===== src/rtl/conv_3x3_seq_ctrl_pkg.sv =====
// Shared types and constants for the 3x3 convolution sequencer.
// FSM encoding, kernel geometry and width helpers.
package conv_3x3_seq_ctrl_pkg;

  typedef enum logic [2:0] {
    S_IDLE,
    S_FETCH,
    S_DRAIN,
    S_OUT,
    S_FIN
  } state_t;

  localparam int TAPS  = 9;
  localparam int KSIZE = 3;

  // Bits needed to hold the values 0..n.
  function automatic int bits_for(input int n);
    int b;
    b = 1;
    while ((1 << b) <= n) b = b + 1;
    return b;
  endfunction

endpackage


===== src/rtl/conv_win_addr_gen.sv =====
// Window/tap address generator for the 3x3 sequencer.
// Builds feature addresses from base + offset registers, no multiplier.
module conv_win_addr_gen
  import conv_3x3_seq_ctrl_pkg::*;
#(
  parameter int IMG_W  = 8,
  parameter int IMG_H  = 8,
  parameter int ADDR_W = 6
) (
  input  logic              clk,
  input  logic              rst,
  input  logic              i_clr,
  input  logic              i_tap_adv,
  input  logic              i_pix_adv,
  output logic [ADDR_W-1:0] o_fm_raddr,
  output logic [3:0]        o_wt_raddr,
  output logic [ADDR_W-1:0] o_out_addr,
  output logic              o_last_tap,
  output logic              o_last_pix
);

  localparam int RW = bits_for(IMG_H);
  localparam int CW = bits_for(IMG_W);

  localparam logic [1:0]        L_KMAX  = 2'(KSIZE - 1);
  localparam logic [RW-1:0]     L_LAST_R = RW'(IMG_H - KSIZE);
  localparam logic [CW-1:0]     L_LAST_C = CW'(IMG_W - KSIZE);
  localparam logic [RW-1:0]     L_R_ONE  = RW'(1);
  localparam logic [CW-1:0]     L_C_ONE  = CW'(1);
  localparam logic [ADDR_W-1:0] L_A_ONE  = ADDR_W'(1);
  localparam logic [ADDR_W-1:0] L_ROW_STEP  = ADDR_W'(IMG_W - KSIZE + 1);
  localparam logic [ADDR_W-1:0] L_WRAP_STEP = ADDR_W'(KSIZE);

  logic [RW-1:0]     r_row;
  logic [CW-1:0]     r_col;
  logic [1:0]        r_kx;
  logic [1:0]        r_ky;
  logic [3:0]        r_k;
  logic [ADDR_W-1:0] r_win_base;
  logic [ADDR_W-1:0] r_tap_off;
  logic [ADDR_W-1:0] r_out_idx;

  logic w_last_tap;
  logic w_last_pix;

  assign w_last_tap = (r_ky == L_KMAX) && (r_kx == L_KMAX);
  assign w_last_pix = (r_row == L_LAST_R) && (r_col == L_LAST_C);

  assign o_fm_raddr = r_win_base + r_tap_off;
  assign o_wt_raddr = r_k;
  assign o_out_addr = r_out_idx;
  assign o_last_tap = w_last_tap;
  assign o_last_pix = w_last_pix;

  // Tap walk inside a window: kx fastest, offset steps to next row on wrap.
  always_ff @(posedge clk) begin
    if (rst || i_clr) begin
      r_kx      <= '0;
      r_ky      <= '0;
      r_k       <= '0;
      r_tap_off <= '0;
    end else if (i_tap_adv) begin
      if (w_last_tap) begin
        r_kx      <= '0;
        r_ky      <= '0;
        r_k       <= '0;
        r_tap_off <= '0;
      end else if (r_kx == L_KMAX) begin
        r_kx      <= '0;
        r_ky      <= r_ky + 2'd1;
        r_k       <= r_k + 4'd1;
        r_tap_off <= r_tap_off + L_ROW_STEP;
      end else begin
        r_kx      <= r_kx + 2'd1;
        r_k       <= r_k + 4'd1;
        r_tap_off <= r_tap_off + L_A_ONE;
      end
    end
  end

  // Window walk: column first, base jumps over the right border on wrap.
  always_ff @(posedge clk) begin
    if (rst || i_clr) begin
      r_row      <= '0;
      r_col      <= '0;
      r_win_base <= '0;
      r_out_idx  <= '0;
    end else if (i_pix_adv) begin
      r_out_idx <= r_out_idx + L_A_ONE;
      if (r_col == L_LAST_C) begin
        r_col      <= '0;
        r_row      <= r_row + L_R_ONE;
        r_win_base <= r_win_base + L_WRAP_STEP;
      end else begin
        r_col      <= r_col + L_C_ONE;
        r_win_base <= r_win_base + L_A_ONE;
      end
    end
  end

endmodule


===== src/rtl/conv_3x3_seq_ctrl.sv =====
// Sequencer for the serial 3x3 convolution MAC.
// Fetches 9 taps per window, waits out MAC latency, hands result out.
module conv_3x3_seq_ctrl
  import conv_3x3_seq_ctrl_pkg::*;
#(
  parameter int IMG_W   = 8,
  parameter int IMG_H   = 8,
  parameter int ADDR_W  = 6,
  parameter int MAC_LAT = 2
) (
  input  logic              clk,
  input  logic              rst,
  input  logic              start,
  output logic              busy,
  output logic              done,
  output logic [ADDR_W-1:0] fm_raddr,
  input  logic [7:0]        fm_rdata,
  output logic [3:0]        wt_raddr,
  input  logic [7:0]        wt_rdata,
  output logic              mac_accum_clr,
  output logic [7:0]        mac_data,
  output logic [7:0]        mac_weight,
  input  logic [7:0]        mac_ans,
  output logic              out_valid,
  input  logic              out_ready,
  output logic [7:0]        out_data,
  output logic [ADDR_W-1:0] out_addr
);

  localparam int DW = bits_for(MAC_LAT);
  localparam logic [DW-1:0] L_DRAIN_END = DW'(MAC_LAT);
  localparam logic [DW-1:0] L_D_ONE     = DW'(1);

  state_t r_state;
  state_t w_next;

  logic [DW-1:0] r_drain;
  logic          r_tap_vld;
  logic          r_tap0;
  logic [7:0]    r_out_data;

  logic w_clr;
  logic w_tap_adv;
  logic w_pix_adv;
  logic w_load;
  logic w_drain_last;
  logic w_last_tap;
  logic w_last_pix;
  logic [3:0] w_wt_raddr;

  conv_win_addr_gen #(
    .IMG_W  (IMG_W),
    .IMG_H  (IMG_H),
    .ADDR_W (ADDR_W)
  ) u_addr (
    .clk        (clk),
    .rst        (rst),
    .i_clr      (w_clr),
    .i_tap_adv  (w_tap_adv),
    .i_pix_adv  (w_pix_adv),
    .o_fm_raddr (fm_raddr),
    .o_wt_raddr (w_wt_raddr),
    .o_out_addr (out_addr),
    .o_last_tap (w_last_tap),
    .o_last_pix (w_last_pix)
  );

  assign wt_raddr     = w_wt_raddr;
  assign w_drain_last = (r_drain == L_DRAIN_END);

  assign busy      = (r_state != S_IDLE);
  assign done      = (r_state == S_FIN);
  assign out_valid = (r_state == S_OUT);
  assign out_data  = r_out_data;

  assign mac_accum_clr = r_tap0;
  assign mac_data      = r_tap_vld ? fm_rdata : 8'd0;
  assign mac_weight    = r_tap_vld ? wt_rdata : 8'd0;

  // State register.
  always_ff @(posedge clk) begin
    if (rst) r_state <= S_IDLE;
    else     r_state <= w_next;
  end

  // Next state and per-state strobes.
  always_comb begin
    w_next    = r_state;
    w_clr     = 1'b0;
    w_tap_adv = 1'b0;
    w_pix_adv = 1'b0;
    w_load    = 1'b0;
    unique case (r_state)
      S_IDLE: begin
        if (start) begin
          w_clr  = 1'b1;
          w_next = S_FETCH;
        end
      end
      S_FETCH: begin
        w_tap_adv = 1'b1;
        if (w_last_tap) w_next = S_DRAIN;
      end
      S_DRAIN: begin
        if (w_drain_last) begin
          w_load = 1'b1;
          w_next = S_OUT;
        end
      end
      S_OUT: begin
        if (out_ready) begin
          w_pix_adv = 1'b1;
          w_next    = w_last_pix ? S_FIN : S_FETCH;
        end
      end
      S_FIN:   w_next = S_IDLE;
      default: w_next = S_IDLE;
    endcase
  end

  // Drain counter: tap-8 data cycle plus MAC_LAT cycles of latency.
  always_ff @(posedge clk) begin
    if (rst || r_state != S_DRAIN) r_drain <= '0;
    else if (w_drain_last)         r_drain <= '0;
    else                           r_drain <= r_drain + L_D_ONE;
  end

  // Delay issue flags by the SRAM read latency to align with returned data.
  always_ff @(posedge clk) begin
    if (rst) begin
      r_tap_vld <= 1'b0;
      r_tap0    <= 1'b0;
    end else begin
      r_tap_vld <= (r_state == S_FETCH);
      r_tap0    <= (r_state == S_FETCH) && (w_wt_raddr == 4'd0);
    end
  end

  // Capture the MAC result as the drain completes; held through OUT.
  always_ff @(posedge clk) begin
    if (rst)         r_out_data <= 8'd0;
    else if (w_load) r_out_data <= mac_ans;
  end

endmodule


===== config.mk =====
export PLATFORM = ihp-sg13g2
export DESIGN_NAME = conv_3x3_seq_ctrl
export DESIGN_NICKNAME = d
export VERILOG_FILES = /design/src/rtl/conv_3x3_seq_ctrl_pkg.sv /design/src/rtl/conv_win_addr_gen.sv /design/src/rtl/conv_3x3_seq_ctrl.sv
export SDC_FILE = /design/constraint.sdc
export NUM_CORES = 1
export LEC_CHECK = 0
export BUFFER_PORTS_ARGS = -buffer_cell sg13g2_buf_2
export CAP_MARGIN = 40
export CORE_ASPECT_RATIO = 1.25
export CORE_MARGIN = 20
export CORE_UTILIZATION = 47
export DETAILED_ROUTE_END_ITERATION = 10
export MAX_ROUTING_LAYER = Metal4
export PLACE_DENSITY = 0.72
export RECOVER_POWER = 25
export SLEW_MARGIN = 20
export SYNTH_ARGS = -nofsm -noshare
export SYNTH_HDL_FRONTEND = slang
export SYNTH_SLANG_ARGS = --single-unit

===== constraint.sdc =====
create_clock -name clk -period 1.55 [get_ports clk]
set_clock_uncertainty 0.1 [all_clocks]
set_input_delay 0.2325 -clock clk [delete_from_list [all_inputs] [get_ports clk]]
set_output_delay 0.2325 -clock clk [all_outputs]
set_load 0.02 [all_outputs]

==> run_results.csv, run 1 <==
group,metric,value,unit
grt,antenna_found_initial,0,
setup_path,critical-path-top-delay-family,"compound AO/OA/AOI/OAI gates",
setup_path,worstPathCellList,"nand2_1 -> a221oi_1 -> a221oi_1 -> o21ai_1 -> xnor2_1 -> buf_2",
floorplanning,std_cell_rows,29,
floorplanning,nWellTaps,0,
grt,grt_pass1_wl,14.4,mm
floorplanning,io_pins,72,
setup_path,crit_type,"reg2out",
setup_path,critical_path_buf_inv_count,1,
grt,grt_use_total,0.0882,
yosys,synth_cell_types,30,
clock_tree,cts_max_level,3,
floorplanning,start_util,0.492,
clock_tree,clk_latency,240,ps
setup_path,ff2ff_path_depth,5,
clock_tree,clock_sinks,49,
yosys,syn_avg_cell_area,15.9,um^2
layout,antennaDiodeCount,0,
clock_tree,cts_root_buf,"buf_4",
pwr,p_int,2.20,mW
pwr,swShare,0.220,
clock_tree,hold_buffers,0,
sta,finalMaxSlewViolations,0,
pwr,peakVddDrop,3.72,mV
setup_path,critPathArrivalTime,1220,ps
sta,min_period,1560,ps
run,maxCapViolCount,0,
setup_path,end_kind,"output port",
sta,hold_viol_final,0,
layout,final_cell_mix,"buf_2 (51), tiehi (49), buf_1 (46)",
yosys,ys_ff_latch,49,
clock_tree,clockBufferDepth,2,
yosys,syn_area,4890,um^2
layout,final_common_cell,"buf_2",
min_path,worst_hold_path_type,"in2reg",
pwr,seq_power_share,0.646,
route,ant_nets,0,
placed_design,dp.cells,436,
run_status,outcome,"finished with violations",
layout,layout-drive-gt1-share,0.155,
pwr,power,2.82,mW
pwr,p_leak,261,nW
setup_path,worstPathMaxFanout,7,
setup_path,crit_cells,6,
layout,final_cells,458,
layout,final_nets,481,
layout,area_delta_synth_final,25.2,%
setup_path,required,1220,ps
clock_tree,cts_tree,"done",
placed_design,dp_hpwl,7.37,mm
floorplanning,core_area,9940,um^2
route,dr_total_vias,2364,
layout,num-fill-cells,551,
grt,first_global_vias,2302,
pwr,p_per_area,461,nW/um^2
floorplanning,die_h,154,um
sta,setup_slack,-5.75,ps
yosys,seq_area_frac_synth,0.491,
placed_design,dp_worst_setup_slack,32.1,ps
yosys,yosysWarnings,1,
layout,fin_area,6120,um^2
placed_design,routabilityCongestion,0.725,
route,wl_per_cell,20.0,um
route,wl,9.16,mm
clock_tree,path_clk_slew,50,ps
sta,relSlewSlack,0.877,
grt,grt_max_degree,9,
route,drtIter0Drc,112,
pwr,power.switching,620,uW
pwr,clock_power_share,0.182,
sta,period_share,1.00,
setup_path,cp-start-kind,"flop",
yosys,synthCells,307,
layout,fin_util,0.615,
setup_path,slowest_delay,240,ps
floorplanning,die_w,131,um
sta,tightest_slew,309,ps
setup_path,crit_top_cell,"a221oi_1",
run_status,violations,"negative setup slack",
placed_design,postPlaceCellArea,5910,um^2
grt,grt_overflow,0,
sta,drv_fanout,0,
sta,grt_setup_unrepaired,"yes",
clock_tree,cts_buffers,9,
placed_design,io_buffers,71,
route,route.detailed.drc,0,
sta,setup_violations,1,
min_path,holdPathStages,3,
pwr,p_comb_frac,0.172,
route,viasPerCell,5.16,
setup_path,crit_slowest_cell,"dfrbpq_2",
sta,max_freq,643,MHz
floorplanning,dieArea,20200,um^2
route,dr.pass1.iters,4,
==> layout make-up <==
type                    instances  area (um^2)  share of cell area
flip-flops and latches         49         2410               0.394
multi-input cells             230         2290               0.374
repair buffers                 98          811               0.133
tie cells                      49          356              0.0581
clock buffers                   9          131              0.0213
inverters                      16         87.1              0.0142
clock inverters                 7         38.1             0.00623
==> power by group through the flow <==
stage	Combinational, mW	Clock [mW]	Sequential [mW]
finish	0.486	0.514	1.82
floorplan	0.339	0	1.84
CTS	0.488	0.537	1.82
global placement	0.478	0	1.84
global route	0.536	0.583	1.83
detailed placement	0.486	0	1.84
==> metal layers <==
metal | share of wire | wire length (um) | global-route usage | up-vias
Metal4 | 0.022 | 203 | 0 | 0
Metal1 | - | - | - | 1313
Metal2 | 0.55 | 5020 | 0.168 | 1008
Metal3 | 0.43 | 3940 | 0.0943 | 43
Metal5 | 0 | 0 | - | -
==> sequential cells by signal (all words and copies together) (netlist names), 3 cells and up <==
register,cells
u_addr.o_out_addr,6
u_addr.r_row,4
out_data,8
r_state,3
u_addr.r_col,4
u_addr.o_wt_raddr,4
u_addr.r_win_base,6
u_addr.r_tap_off,6
==> cell families (layout without fill, tap and decap cells) <==
logic type	Yosys count	count (layout)	synth area share
DFF	49	49	0.491
AOI/OAI and AO/OA	50	50	0.100
other	1	49	0.00148
buffers and inverters	27	130	0.0427
muxes	4	4	0.0148
and+or+nand+nor	147	147	0.264
xor gates and xnor gates	29	29	0.0861
==> what timing repair did <==
| item | 4_1_cts | 5_1_grt |
|---|---|---|
| setup endpoints to repair | 2 | 2 |
| resized for setup | 6 | 4 |
| pin swaps | 4 | 3 |
| setup buffers | 5 | 1 |
==> worst min-delay path: cells and delay by family <==
kind	cells	cell delay, ps
AND/OR/NAND/NOR	1	30
AO/OA/AOI/OAI	1	50
buffers and inverters	1	60
==> metrics by stage <==
stage               setup TNS, ps  hold slack, ps
finish                      -5.75            61.2
global route                 -144            46.6
CTS                         -31.5            54.1
detailed placement              0             154
global placement                0             151
floorplan                       0             137
==> path summary, 6_finish.rpt <==
check                       from                    to  slack, ps
max          u_addr.r_tap_off[2]           fm_raddr[5]         -6
min                   mac_ans[4]           out_data[4]         60
max reg2reg           r_state[1]  u_addr.r_win_base[5]        210
min reg2reg           r_drain[0]            r_drain[0]        160
==> synth_stat cells <==
| master | n | area [um^2] |
|---|---|---|
| dfrbpq_1 | 49 | 2400 |
| nor2_1 | 38 | 276 |
| nand2_1 | 32 | 232 |
| a21oi_1 | 29 | 263 |
| and2_1 | 21 | 191 |
| xnor2_1 | 19 | 276 |
| inv_1 | 16 | 87.1 |
| nand2b_1 | 12 | 109 |
| o21ai_1 | 12 | 109 |
| xor2_1 | 10 | 145 |
| nand3_1 | 8 | 72.6 |
| buf_1 | 7 | 50.8 |
| nor3_1 | 7 | 63.5 |
| nand3b_1 | 5 | 63.5 |
| nand4_1 | 5 | 54.4 |
| nor4_1 | 5 | 54.4 |
| or3_1 | 5 | 63.5 |
| a221oi_1 | 4 | 58.1 |
| mux2_1 | 4 | 72.6 |
| nor2b_1 | 4 | 36.3 |
| a21o_1 | 3 | 38.1 |
| a22oi_1 | 2 | 21.7 |
| and3_1 | 2 | 25.4 |
| buf_8 | 2 | 47.2 |
| and4_1 | 1 | 14.5 |
| buf_2 | 1 | 9.07 |
| buf_4 | 1 | 14.5 |
| nor2b_2 | 1 | 12.7 |
| nor4_2 | 1 | 21.8 |
| tiehi | 1 | 7.26 |
(Power assumes the default switching activity.)
==> run 2, diff against run 1 <==
--- a/config.mk
+++ b/config.mk
@@ -7,12 +7,15 @@
 export LEC_CHECK = 0
 export BUFFER_PORTS_ARGS = -buffer_cell sg13g2_buf_2
 export CAP_MARGIN = 40
+export CELL_PAD_IN_SITES_DETAIL_PLACEMENT = 1
+export CELL_PAD_IN_SITES_GLOBAL_PLACEMENT = 2
 export CORE_ASPECT_RATIO = 1.25
 export CORE_MARGIN = 20
-export CORE_UTILIZATION = 47
+export CORE_UTILIZATION = 35
 export DETAILED_ROUTE_END_ITERATION = 10
+export GPL_ROUTABILITY_DRIVEN = 0
 export MAX_ROUTING_LAYER = Metal4
-export PLACE_DENSITY = 0.72
+export PLACE_DENSITY_LB_ADDON = 0.1
 export RECOVER_POWER = 25
 export SLEW_MARGIN = 20
 export SYNTH_ARGS = -nofsm -noshare
==> run_results.csv, run 2 (same netlist as run 1, synthesis figures left out) <==
group,metric,value,unit
run_status,outcome,"finished with violations",
run_status,violations,"negative setup slack",
floorplanning,die_h,172,um
route,wl,9.90,mm
setup_path,reg2reg_slack,200,ps
route,dr_total_vias,2341,
sta,setup_violations,1,
placed_design,dp_hpwl,7.91,mm
sta,min_period,1570,ps
setup_path,cp-start-kind,"flop",
clock_tree,cts_root_buf,"buf_4",
route,route.detailed.drc,0,
placed_design,dp.cells,438,
sta,hold_viol_final,0,
layout,final_common_cell,"buf_2",
setup_path,required,1220,ps
grt,grt_max_degree,9,
layout,final_cell_mix,"buf_2 (53), tiehi (49), buf_1 (45)",
clock_tree,clock_sinks,49,
floorplanning,dieArea,25100,um^2
layout,final_nets,481,
clock_tree,cts_buffers,9,
setup_path,end_kind,"output port",
route,wl_per_cell,21.6,um
floorplanning,io_pins,72,
placed_design,io_buffers,71,
route,viasPerCell,5.11,
setup_path,crit_top_cell,"a221oi_1",
layout,layout-drive-gt1-share,0.155,
sta,finalMaxSlewViolations,0,
clock_tree,cts_tree,"done",
setup_path,critPathArrivalTime,1240,ps
layout,largest_reg_flops,8,
setup_path,worstPathMaxFanout,3,
layout,num-fill-cells,993,
grt,first_global_vias,2483,
grt,grt_pass1_wl,15.7,mm
clock_tree,path_clk_slew,50,ps
clock_tree,clk_latency,230,ps
min_path,worst_hold_path_type,"in2reg",
route,ant_nets,0,
floorplanning,start_util,0.362,
setup_path,crit_cells,6,
floorplanning,std_cell_rows,34,
clock_tree,clockBufferDepth,2,
setup_path,rr_startpoint,"u_addr.r_kx[1]",
setup_path,slowest_delay,200,ps
setup_path,critical-path-top-delay-family,"compound AO/OA/AOI/OAI gates",
pwr,p_per_area,464,nW/um^2
grt,grt_use_total,0.0768,
sta,period_share,1.01,
sta,tightest_slew,356,ps
pwr,peakVddDrop,8.68,mV
clock_tree,hold_buffers,0,
grt,antenna_found_initial,0,
setup_path,crit_type,"reg2out",
layout,antennaDiodeCount,0,
setup_path,worstPathCellList,"nand3_1 -> a221oi_1 -> a221oi_1 -> o21ai_1 -> xnor2_1 -> buf_2",
setup_path,r2r_end,"r_state[1]",
sta,max_freq,637,MHz
setup_path,ff2ff_path_depth,5,
placed_design,postPlaceCellArea,5930,um^2
sta,setup_slack,-19.9,ps
layout,area_delta_synth_final,25.0,%
setup_path,critPathLaunch,"u_addr.r_win_base[0]",
layout,fin_area,6110,um^2
sta,drv_fanout,0,
run,maxCapViolCount,0,
layout,final_cells,458,
floorplanning,nWellTaps,0,
setup_path,cp-endpoint,"fm_raddr[5]",
sta,grt_setup_unrepaired,"yes",
setup_path,critical_path_buf_inv_count,1,
pwr,p_leak,436,nW
clock_tree,cts_max_level,3,
grt,grt_overflow,0,
route,drtIter0Drc,71,
floorplanning,die_w,146,um
floorplanning,core_area,13500,um^2
route,dr.pass1.iters,4,
min_path,hold_path_startpoint,"mac_ans[6]",
setup_path,crit_slowest_cell,"dfrbpq_2",
sta,relSlewSlack,0.858,
-- run 2: cell count changes in the layout (fill, tap and decap cells not counted) --
cell    delta
buf_1      -1
buf_2      +2
buf_4      -1
nor2_1     +1
nor2_2     -1
-- run 2: layer usage --
layer	vias to the layer above	wire, um	track usage
Metal2	1018	5620	0.149
Metal3	6	4270	0.0802
Metal5	-	0	-
Metal4	0	15	0
Metal1	1317	-	-
-- run 2: worst min-delay path by stage --
stage               cells after the start  slack, ps     endpoint
detailed placement                      1        160   r_drain[0]
global route                            3         50  out_data[7]
global placement                        1        160   r_drain[0]
floorplan                               1        140   r_drain[0]
CTS                                     3         50  out_data[6]
finish                                  3         70  out_data[6]
-- run 2: cell type report --
cell class,count,area [um^2],share of cell area
tie,49,356,0.0582
inverter,16,87.1,0.0142
clock inverter,7,38.1,0.00623
clock buffer,9,131,0.0214
multi-input combinational,230,2280,0.374
timing repair buffer,98,807,0.132
sequential,49,2410,0.394
-- run 2: repair_timing --
action	4_1_cts	5_1_grt
pin swaps	4	4
setup endpoints to repair	2	2
gates resized for setup	7	0
setup buffers	3	1
-- run 2: report_power, final --
group | switching (mW) | internal [mW]
Combinational | 0.297 | 0.188
Sequential | 0.0407 | 1.78
Clock | 0.296 | 0.228
Total | 0.634 | 2.20
-- run 2: worst register-to-register path, stage delays in order (launching register included) --
cell and delay [ps]:
dfrbpq_1 230, nor2b_2 200, nand2_1 90, a221oi_1 300
mux2_1 230, a21oi_1 70
-- run 2: per-stage QoR --
step | setup slack (ps) | hold WS (ps) | TNS (ps) | utilization | power, mW
after floorplan | 184 | 137 | 0 | - | 2.18
after global placement | 163 | 156 | 0 | 0.439 | 2.34
after detailed placement | 123 | 162 | 0 | 0.439 | 2.35
after CTS | -39.2 | 54.3 | -44.8 | 0.455 | 2.88
after global routing | -137 | 48.6 | -250 | 0.452 | 2.97
final | -19.9 | 69.0 | -19.9 | 0.452 | 2.83
==> run 3, diff against run 2 <==
--- a/config.mk
+++ b/config.mk
@@ -11,7 +11,7 @@
 export CELL_PAD_IN_SITES_GLOBAL_PLACEMENT = 2
 export CORE_ASPECT_RATIO = 1.25
 export CORE_MARGIN = 20
-export CORE_UTILIZATION = 35
+export CORE_UTILIZATION = 37
 export DETAILED_ROUTE_END_ITERATION = 10
 export GPL_ROUTABILITY_DRIVEN = 0
 export MAX_ROUTING_LAYER = Metal4
==> constraint.sdc (replaced) <==
create_clock -name clk -period 2 [get_ports clk]
set_clock_uncertainty 0.1 [all_clocks]
set_input_delay 0.3 -clock clk [delete_from_list [all_inputs] [get_ports clk]]
set_output_delay 0.3 -clock clk [all_outputs]
set_load 0.02 [all_outputs]
==> run_results.csv, run 3 (same netlist as run 1, synthesis figures left out) <==
group,metric,value,unit
run_status,outcome,"finished clean",
clock_tree,cts_buffers,9,
setup_path,slowest_delay,280,ps
min_path,worst_hold_path_type,"in2reg",
pwr,p_per_area,365,nW/um^2
placed_design,io_buffers,71,
layout,register_area,2400,um^2
layout,layout-drive-gt1-share,0.137,
clock_tree,path_clk_slew,50,ps
sta,period_share,0.914,
setup_path,crit_cells,6,
setup_path,ff2ff_path_depth,6,
layout,area_delta_synth_final,22.6,%
grt,grt_max_degree,9,
clock_tree,clock_sinks,49,
sta,max_freq,547,MHz
route,dr_total_vias,2275,
layout,final_nets,468,
route,route.detailed.drc,0,
floorplanning,die_h,169,um
sta,grt_setup_unrepaired,"no",
floorplanning,io_pins,72,
layout,fin_area,5990,um^2
floorplanning,std_cell_rows,33,
setup_path,worstPathMaxFanout,8,
route,viasPerCell,5.11,
placed_design,dp_worst_setup_slack,407,ps
setup_path,worstPathCellList,"nand3_1 -> a221oi_1 -> a221oi_1 -> o21ai_1 -> xnor2_1 -> buf_2",
sta,tightest_slew,358,ps
floorplanning,nWellTaps,0,
placed_design,dp_hpwl,7.82,mm
grt,grt_overflow,0,
clock_tree,cts_root_buf,"buf_4",
route,wl_metal2,5.62,mm
sta,setup_violations,0,
floorplanning,dieArea,24100,um^2
setup_path,end_kind,"output port",
pwr,power,2.19,mW
pwr,p_leak,400,nW
clock_tree,cts_setup_buffers,0,
setup_path,critical_path_buf_inv_count,1,
setup_path,crit_type,"reg2out",
route,metal3WireLength,4.09,mm
route,wl,9.78,mm
grt,antenna_found_initial,0,
run,maxCapViolCount,0,
grt,grt_use_total,0.0794,
sta,min_period,1830,ps
clock_tree,clk_latency,230,ps
floorplanning,core_area,12800,um^2
min_path,holdPathStages,3,
layout,largest_reg_flops,8,
floorplanning,start_util,0.383,
layout,num-fill-cells,940,
route,ant_nets,0,
clock_tree,clockBufferDepth,2,
clock_tree,cts_tree,"done",
floorplanning,die_w,143,um
sta,hold_viol_final,0,
sta,setup_slack,172,ps
setup_path,crit_slowest_cell,"dfrbpq_1",
route,dr.pass1.iters,4,
sta,tns,0,ps
pwr,peakVddDrop,4.04,mV
layout,final_common_cell,"buf_2",
sta,relSlewSlack,0.857,
sta,worst_hold_slack,135,ps
clock_tree,cts_max_level,3,
layout,antennaDiodeCount,0,
route,drtIter0Drc,73,
layout,multi_input_area,2270,um^2
placed_design,postPlaceCellArea,5860,um^2
clock_tree,cts_resized,0,
route,wl_per_cell,22.0,um
setup_path,crit_top_cell,"a221oi_1",
clock_tree,hold_buffers,0,
grt,first_global_vias,2413,
route,metal4_length,60,um
setup_path,critical-path-top-delay-family,"compound AO/OA/AOI/OAI gates",
grt,grt_pass1_wl,15.7,mm
setup_path,required,1600,ps
sta,drv_fanout,0,
setup_path,critPathArrivalTime,1430,ps
layout,final_cell_mix,"buf_2 (50), dfrbpq_1 (49), tiehi (49)",
sta,finalMaxSlewViolations,0,
setup_path,cp-start-kind,"flop",
-- run 3: cell count changes in the layout (fill, tap and decap cells not counted) --
cell,delta
a21oi_1,+2
a21oi_2,-2
buf_1,-10
buf_2,-3
dfrbpq_1,+5
dfrbpq_2,-5
-- run 3: metal layers --
metal   vias up  track usage  share of wire
Metal1     1282            -              -
Metal2      981        0.154           0.57
Metal3       12       0.0835           0.42
Metal4        0            0         0.0061
Metal5        -            -              0
-- run 3: report_power, final --
part	total, mW	internal, mW	switching [mW]
sequential	1.41	1.38	0.0327
combinational	0.364	0.140	0.224
clock	0.408	0.177	0.231
total	2.19	1.70	0.488
-- run 3: layout make-up --
cell class / instances / share of cell area
clock buffer: 9 / 0.0218
clock inverter: 7 / 0.00636
inverter: 16 / 0.0145
multi-input combinational: 230 / 0.379
sequential: 49 / 0.401
tie: 49 / 0.0593
timing repair buffer: 85 / 0.118
-- run 3: tightest hold or removal path: stages --
cell     delay [ps]
buf_2            60
nand2_1          30
a21oi_1          50
-- run 3: stage by stage --
step           std cells   util
2_1_floorplan        355      -
3_3_place_gp         429  0.460
3_5_place_dp         429  0.460
4_1_cts              445  0.473
5_1_grt              445  0.470
6_report             445  0.470
-- run 3: final timing paths --
path / slack (ps) / startpoint / to
worst max register to register: 540 / r_state[1] / u_addr.r_col[0]
worst max-delay path: 170 / u_addr.r_tap_off[0] / fm_raddr[5]
worst min-delay path: 140 / mac_ans[7] / out_data[7]
worst min register to register: 170 / r_drain[0] / r_drain[0]
